==> src/rtl/mem_stage_access_ctrl_pkg.sv <==
// Shared types for the MEM-stage data-memory access controller.
// FSM state encoding and request classification.
package mem_stage_access_ctrl_pkg;

  localparam int WORD_SIZE_DEF = 16;

  typedef enum logic [1:0] {
    IDLE = 2'b00,
    BUSY = 2'b01,
    RESP = 2'b10
  } state_t;

  typedef enum logic [1:0] {
    REQ_NONE = 2'b00,
    REQ_RD   = 2'b01,
    REQ_WR   = 2'b10,
    REQ_BAD  = 2'b11
  } req_t;

  function automatic req_t classify(
    input logic rd,
    input logic wr
  );
    req_t r;
    unique case ({rd, wr})
      2'b10:   r = REQ_RD;
      2'b01:   r = REQ_WR;
      2'b11:   r = REQ_BAD;
      default: r = REQ_NONE;
    endcase
    return r;
  endfunction

endpackage

==> src/rtl/mem_wait_timer.sv <==
// Counts BUSY cycles without an ack; saturates at the
// abandon point instead of wrapping.
module mem_wait_timer #(
  parameter int TIMEOUT = 15,
  parameter int CNT_W   = 4
) (
  input  logic clk,
  input  logic reset_n,
  input  logic clear,
  input  logic enable,
  output logic expired
);

  localparam logic [CNT_W-1:0] LAST = CNT_W'(TIMEOUT - 1);

  logic [CNT_W-1:0] cnt;

  always_ff @(posedge clk or negedge reset_n) begin
    if (!reset_n) begin
      cnt <= '0;
    end else if (clear) begin
      cnt <= '0;
    end else if (enable && (cnt != LAST)) begin
      cnt <= cnt + CNT_W'(1);
    end
  end

  assign expired = (cnt == LAST);

endmodule

==> src/rtl/mem_stage_access_ctrl.sv <==
// MEM-stage req/ack sequencer between EX/MEM and MEM/WB.
// Stalls the front of the pipe while a data access is open.
module mem_stage_access_ctrl
  import mem_stage_access_ctrl_pkg::*;
#(
  parameter int WORD_SIZE = WORD_SIZE_DEF,
  parameter int TIMEOUT   = 15,
  parameter int CNT_W     = 4
) (
  input  logic                 clk,
  input  logic                 reset_n,
  input  logic                 mem_read_in,
  input  logic                 mem_write_in,
  input  logic [WORD_SIZE-1:0] addr_in,
  input  logic [WORD_SIZE-1:0] wdata_in,
  input  logic                 flush_in,
  output logic                 d_readM,
  output logic                 d_writeM,
  output logic [WORD_SIZE-1:0] d_address,
  output logic [WORD_SIZE-1:0] d_wdata,
  input  logic                 d_ack,
  input  logic [WORD_SIZE-1:0] d_rdata,
  output logic                 stall_out,
  output logic [WORD_SIZE-1:0] rdata_out,
  output logic                 done_out,
  output logic                 mem_err
);

  state_t state;
  req_t   req;
  logic   start;
  logic   bad;
  logic   expired;
  logic   stall_raw;

  assign req   = classify(mem_read_in, mem_write_in);
  assign start = (state == IDLE) && !flush_in &&
                 ((req == REQ_RD) || (req == REQ_WR));
  assign bad   = (state == IDLE) && !flush_in &&
                 (req == REQ_BAD);

  mem_wait_timer #(
    .TIMEOUT (TIMEOUT),
    .CNT_W   (CNT_W)
  ) u_timer (
    .clk     (clk),
    .reset_n (reset_n),
    .clear   (start),
    .enable  ((state == BUSY) && !d_ack),
    .expired (expired)
  );

  always_comb begin
    stall_raw = 1'b0;
    unique case (1'b1)
      (state == IDLE): stall_raw = start;
      (state == BUSY): stall_raw = 1'b1;
      default:         stall_raw = 1'b0;
    endcase
  end

  // Held low while in reset so the hazard unit sees a quiet stage.
  assign stall_out = stall_raw && reset_n;

  always_ff @(posedge clk or negedge reset_n) begin
    if (!reset_n) begin
      state     <= IDLE;
      d_readM   <= 1'b0;
      d_writeM  <= 1'b0;
      d_address <= '0;
      d_wdata   <= '0;
      rdata_out <= '0;
      done_out  <= 1'b0;
      mem_err   <= 1'b0;
    end else begin
      done_out <= 1'b0;
      unique case (state)
        IDLE: begin
          if (start) begin
            d_address <= addr_in;
            d_wdata   <= wdata_in;
            d_readM   <= (req == REQ_RD);
            d_writeM  <= (req == REQ_WR);
            state     <= BUSY;
          end else if (bad) begin
            mem_err  <= 1'b1;
            done_out <= 1'b1;
          end
        end
        BUSY: begin
          if (d_ack) begin
            if (d_readM) rdata_out <= d_rdata;
            d_readM  <= 1'b0;
            d_writeM <= 1'b0;
            done_out <= 1'b1;
            state    <= RESP;
          end else if (expired) begin
            d_readM   <= 1'b0;
            d_writeM  <= 1'b0;
            mem_err   <= 1'b1;
            rdata_out <= '1;
            done_out  <= 1'b1;
            state     <= RESP;
          end
        end
        RESP: state <= IDLE;
        default: state <= IDLE;
      endcase
    end
  end

endmodule

==> config.mk <==
export PLATFORM = asap7
export DESIGN_NAME = mem_stage_access_ctrl
export DESIGN_NICKNAME = d
export VERILOG_FILES = /design/src/rtl/mem_stage_access_ctrl_pkg.sv /design/src/rtl/mem_wait_timer.sv /design/src/rtl/mem_stage_access_ctrl.sv
export SDC_FILE = /design/constraint.sdc
export NUM_CORES = 1
export LEC_CHECK = 0
export ABC_AREA = 1
export BUFFER_PORTS_ARGS = -buffer_cell BUFx4_ASAP7_75t_R
export CAP_MARGIN = 10
export CORE_AREA = 3 3 12.5 14.5
export CORNER = BC
export CTS_CLUSTER_SIZE = 30
export DETAILED_ROUTE_END_ITERATION = 12
export DIE_AREA = 0 0 15.5 17.5
export HOLD_SLACK_MARGIN = 2.0
export PLACE_DENSITY_LB_ADDON = 0.2
export SYNTH_ARGS = -nofsm -noshare
export SYNTH_HDL_FRONTEND = slang
export SYNTH_SLANG_ARGS = --single-unit
==> constraint.sdc <==
# times in ps, capacitances in fF
create_clock -name clk -period 390 [get_ports clk]
set_input_delay 58.5 -clock clk [delete_from_list [all_inputs] [get_ports clk]]
set_output_delay 58.5 -clock clk [all_outputs]
set_load 5 [all_outputs]
# Yosys cells after proc, flatten, opt, wreduce, memory -nomap -nowiden
# Index checks and enable logic that the tools add are counted.
dict set report word_totals {
  ff_bits 58
  wordCells 71
  out_inout_bits 53
  input_bits 54
}
dict set report op_classes {
  muxes 27
  n_addsub 1
  n_eq_ne 16
  n_reduce_logical 18
}
# cell count
set op_table {}
lappend op_table {{$mux 16} 3}
lappend op_table {{$mux 1} 12}
lappend op_table {{$ne 2x2->1 const B} 6}
lappend op_table {{$pmux 1 s2} 5}
lappend op_table {{$eq 2x2->1 const B} 4}
lappend op_table {{$mux 4} 2}
lappend op_table {{$eq 2x1->1 const B} 3}
lappend op_table {{$logic_and 1x1->1} 6}
lappend op_table {{$mux 2} 3}
lappend op_table {{$pmux 2 s3} 1}
lappend op_table {{$reduce_and 3->1} 2}
lappend op_table {{$reduce_bool 2->1} 3}
lappend op_table {{$reduce_and 5->1} 1}
lappend op_table {{$add 4x1->4 const B} 1}
lappend op_table {{$eq 4x4->1 const B} 1}
lappend op_table {{$ne 4x4->1 const B} 1}
lappend op_table {{$pmux 2 s2} 1}
lappend op_table {{$reduce_and 2->1} 2}
lappend op_table {{$ne 3x3->1 const B} 1}
lappend op_table {{$logic_not 1->1} 2}
lappend op_table {{$logic_not 2->1} 1}
lappend op_table {{$logic_or 1x1->1} 1}

# Logic depth before layout (Yosys ltp)
dict set report logic_depth {
  depth_word 7
  mapped_depth 7
  mapped_depth_nobuf 6
}

# By module
# From an unflattened synthesis, not the netlist that was laid out.
dict set report unflattened {
  cells_unflattened 339
  hier_area_um2 46.131
}
# module area_per_inst_um2 seq_area_each_um2 instances cells_per_inst
set modules_own_cells {}
lappend modules_own_cells {mem_stage_access_ctrl 42.165 20.470 1 312}
lappend modules_own_cells {mem_wait_timer 3.966 1.516 1 27}

# Worst setup path after synthesis
# No wires, ideal clock.
dict set report synth_timing {
  path_type {register to output}
  start {register state[1]}
  end {output stall_out}
  t_arrival_ps 158.3
  path_stages_with_launch 6
  n_path_buf 2
  slack_ps 173.2
  required_ps 331.5
  path_cell_list {DFFASRHQNx1 > NAND3x1 > NOR2x1 > BUFx4f > BUFx3 > OA21x2}
}
dict set report synth_between {
  elab_chain_cells 5
  elab_cells_between_ends 6
  cone_classes {1 x eq/ne; 1 x mux; 4 x reduce/logical}
}
# item line
set synth_lines {}
lappend synth_lines {{from (decl)} mem_stage_access_ctrl.sv:29} ;# state_t state;
lappend synth_lines {{from (signal assigned)} mem_stage_access_ctrl.sv:67} ;# state <= IDLE;
lappend synth_lines {{from (signal assigned)} mem_stage_access_ctrl.sv:84} ;# state <= BUSY;
lappend synth_lines {{from (signal assigned)} mem_stage_access_ctrl.sv:96} ;# state <= RESP;
lappend synth_lines {{$logic_not 2->1} {mem_stage_access_ctrl.sv:37, mem_stage_access_ctrl.sv:56}}
lappend synth_lines {{$logic_and 1x1->1 (2 in series)} mem_stage_access_ctrl.sv:37} ;# assign start = (state == IDLE) && !flush_in &&
lappend synth_lines {{$pmux 1 s2 *} mem_stage_access_ctrl.sv:55} ;# unique case (1'b1)
lappend synth_lines {{$logic_and 1x1->1 *} mem_stage_access_ctrl.sv:63} ;# assign stall_out = stall_raw && reset_n;
lappend synth_lines {{to (decl)} mem_stage_access_ctrl.sv:23} ;# output logic stall_out,
# Every way passes the cells marked *; elsewhere a longest branch is shown, timed or not.

# Worst setup path after layout
# Ends and elaborated chain as after synthesis.

==> metrics.yaml <==
fmaxAchievable_mhz: 3420
synth_cells: 298
period_needed_ps: 293
die_h_um: 17.5
nets: 514
power_frac_comb_pct: 46.3
crit_buf_inv: 2
yosys_register_bits: 58
cts.sinks: 58
avgRoutedWirePerCell_um: 1.95
setup_viol: 0
maxSlewHeadroom_pct: 58.8
p_sw_uw: 445
numCtsBuffers: 9
netlist_area_um2: 41.8
yosysUniqueCellTypes: 25
synth_compound_area_share_pct: 16.1
htree_levels: 3
cp_top_family: "flip-flops"
grt_max_degree: 60
ios: 107
synth_comb_area_leader: "simple AND/OR/NAND/NOR gates"
max_stage_delay_ps: 57
postCtsSetupRepairBufs: 0
arrival_ps: 234
grt_pass1_wl_um: 1630
drc: 0
start_kind: "flop"
antennaDiodeCount: 0
powerDensity_mw_per_mm2: 19700
drive_gt1_share_pct: 29.7
final_cells: 547
seq_power_share_pct: 35.7
p_leak_uw: 0.0290
worst_pin_slew_ps: 132
grt_use_total_pct: 4.81
ant_nets: 0
first_iter_violations: 43
crit_type: "flop to output pin"
first_pass_iters: 4
cts_resized: 0
cp_max_fo: 21
synth-simple-area-share_pct: 18.3
clk_pin_slew_ps: 14
gp_congestion: 0.539
intPower_uw: 704
status: "finished, final reports clean"
finalCritPeriodShare_pct: 75.0
final_hold_viol_count: 0
holdBufCountCts: 0
peakVddDrop_v: 0.00578
dieArea_um2: 271
nFillCells: 591
root_buffer: "BUFx4"
crit_slowest_cell: "DFFASRHQNx1"
switching_share_pct: 38.7
dr_total_vias: 3034
synth-xor-area-share_pct: 1.19
dp_hpwl_um: 858
routed_wl_um: 1070
p_total_uw: 1150
grt_pass1_vias: 2998
fp-row-count: 41
skew_ps: 2.74
yosysWarnings: 1
start_util_pct: 39.9
maxCapViolCount: 0
syn_avg_cell_area_um2: 0.140
coreArea_um2: 105
min-delay-path-class: "input pin to asynchronous set/reset pin"
clkPwrFrac_pct: 18.0
vias_per_cell: 5.55
cp-end-kind: "output pin"
cts_tree: "done"
clk_latency_ps: 45
report.final.slew_viol_count: 0
areaGrowthSynthToFinish_pct: 39.7
grt-ovfl-total: 0
die_x_um: 15.5
rsz0062_at_grt: "no"
portBuffers: 106
synth_fa_ha_area_share_pct: 0
final_cell_mix: "115 x BUFx4, 77 x INVx1, 58 x DFFASRHQNx1, 58 x TIEHIx1, 39 x NOR2x1"
setup_tns_ps: 0
dp.cells: 531
synth-seq-area-share_pct: 52.7
crit_required_ps: 332
final_common_cell: "BUFx4"
path_cells: "INVx2, NOR2x1, OA21x2, BUFx4"
clk_path_buf_depth: 2
==> cell families after synthesis <==
logic type,after synthesis
buffers and inverters,93
AND/OR/NAND/NOR,77
AO/OA/AOI/OAI,66
flip-flops,58
XOR/XNOR,3
other,1
==> cells in the mapped netlist <==
library cell / number / area (um2)
INVx1: 77 / 3.37
DFFASRHQNx1: 58 / 22.0
NOR2x1: 40 / 3.50
AO21x1: 37 / 3.24
AOI21x1: 21 / 2.45
AND4x1: 16 / 1.63
NAND2x1: 8 / 0.700
BUFx2: 7 / 0.510
OAI21x1: 6 / 0.700
NAND3x1: 5 / 0.802
BUFx3: 3 / 0.262
NAND2x2: 3 / 0.437
AND2x2: 2 / 0.175
INVx3: 2 / 0.146
NOR2x2: 2 / 0.292
XOR2x2: 2 / 0.321
AO31x2: 1 / 0.233
BUFx12f: 1 / 0.262
BUFx4f: 1 / 0.117
BUFx6f: 1 / 0.146
INVx2: 1 / 0.0583
OA21x2: 1 / 0.102
OR4x1: 1 / 0.102
TIEHIx1: 1 / 0.0437
XNOR2x1: 1 / 0.175
==> final cells by class <==
class	count	area, um2	share of cell area [%]
sequential	58	22.0	37.7
multi-input combinational	146	14.9	25.6
timing repair buffer	107	10.9	18.7
inverter	80	3.57	6.13
tie	58	2.54	4.35
tap	82	2.39	4.10
clock buffer	16	2.01	3.45
==> power by group through the flow <==
stage / Combinational, uW / Sequential [uW] / Clock, uW
3_3_place_gp: 538 / 415 / 0
2_1_floorplan: 352 / 408 / 0
4_1_cts: 542 / 411 / 209
5_1_grt: 560 / 417 / 217
3_5_place_dp: 541 / 416 / 0
6_report: 532 / 410 / 206
==> sequential cells by signal (all words and copies together) (netlist names) <==
name / cells
mem_err: 1
done_out: 1
d_writeM: 1
state: 2
d_address: 16
rdata_out: 16
d_wdata: 16
u_timer.cnt: 4
d_readM: 1
==> path summary, 6_finish.rpt <==
check	startpoint	endpoint	slack (ps)	cells past startpoint
max in group asynchronous	reset_n	rdata_out[11]	327	1
hold reg to reg	mem_err	mem_err	37	1
min in group clk	addr_in[8]	d_address[8]	30	2
hold / removal	reset_n	d_wdata[4]	26	1
setup reg to reg	state[0]	u_timer.cnt[3]	151	6
setup / recovery	state[1]	stall_out	97	4
==> stage by stage <==
stage | setup WS, ps | hold slack (ps) | instance area [um2] | utilization [%]
after CTS | 98.3 | 29.3 | 58.3 | 55.7
after global placement | 143 | 37.4 | 56.3 | 53.8
after floorplan | 173 | 35.8 | 44.3 | -
after detailed placement | 139 | 37.7 | 56.3 | 53.8
final | 97.4 | 25.6 | 58.3 | 55.7
after global routing | 90.9 | 27.0 | 58.3 | 55.7
==> per-layer routing <==
metal  GRT usage, %  routed length (um)  up-vias  part of all wire (%)
M7                0                   0        -                     0
M3             8.06                 430      185                    40
M2             8.94                 372     1587                    35
M6                0                   0        0                     0
M4             2.83                 106       87                   9.9
M5             4.29                 158        2                    15
M1                -                   -     1173                     -
No activity file was read; power rests on OpenSTA's default activity.
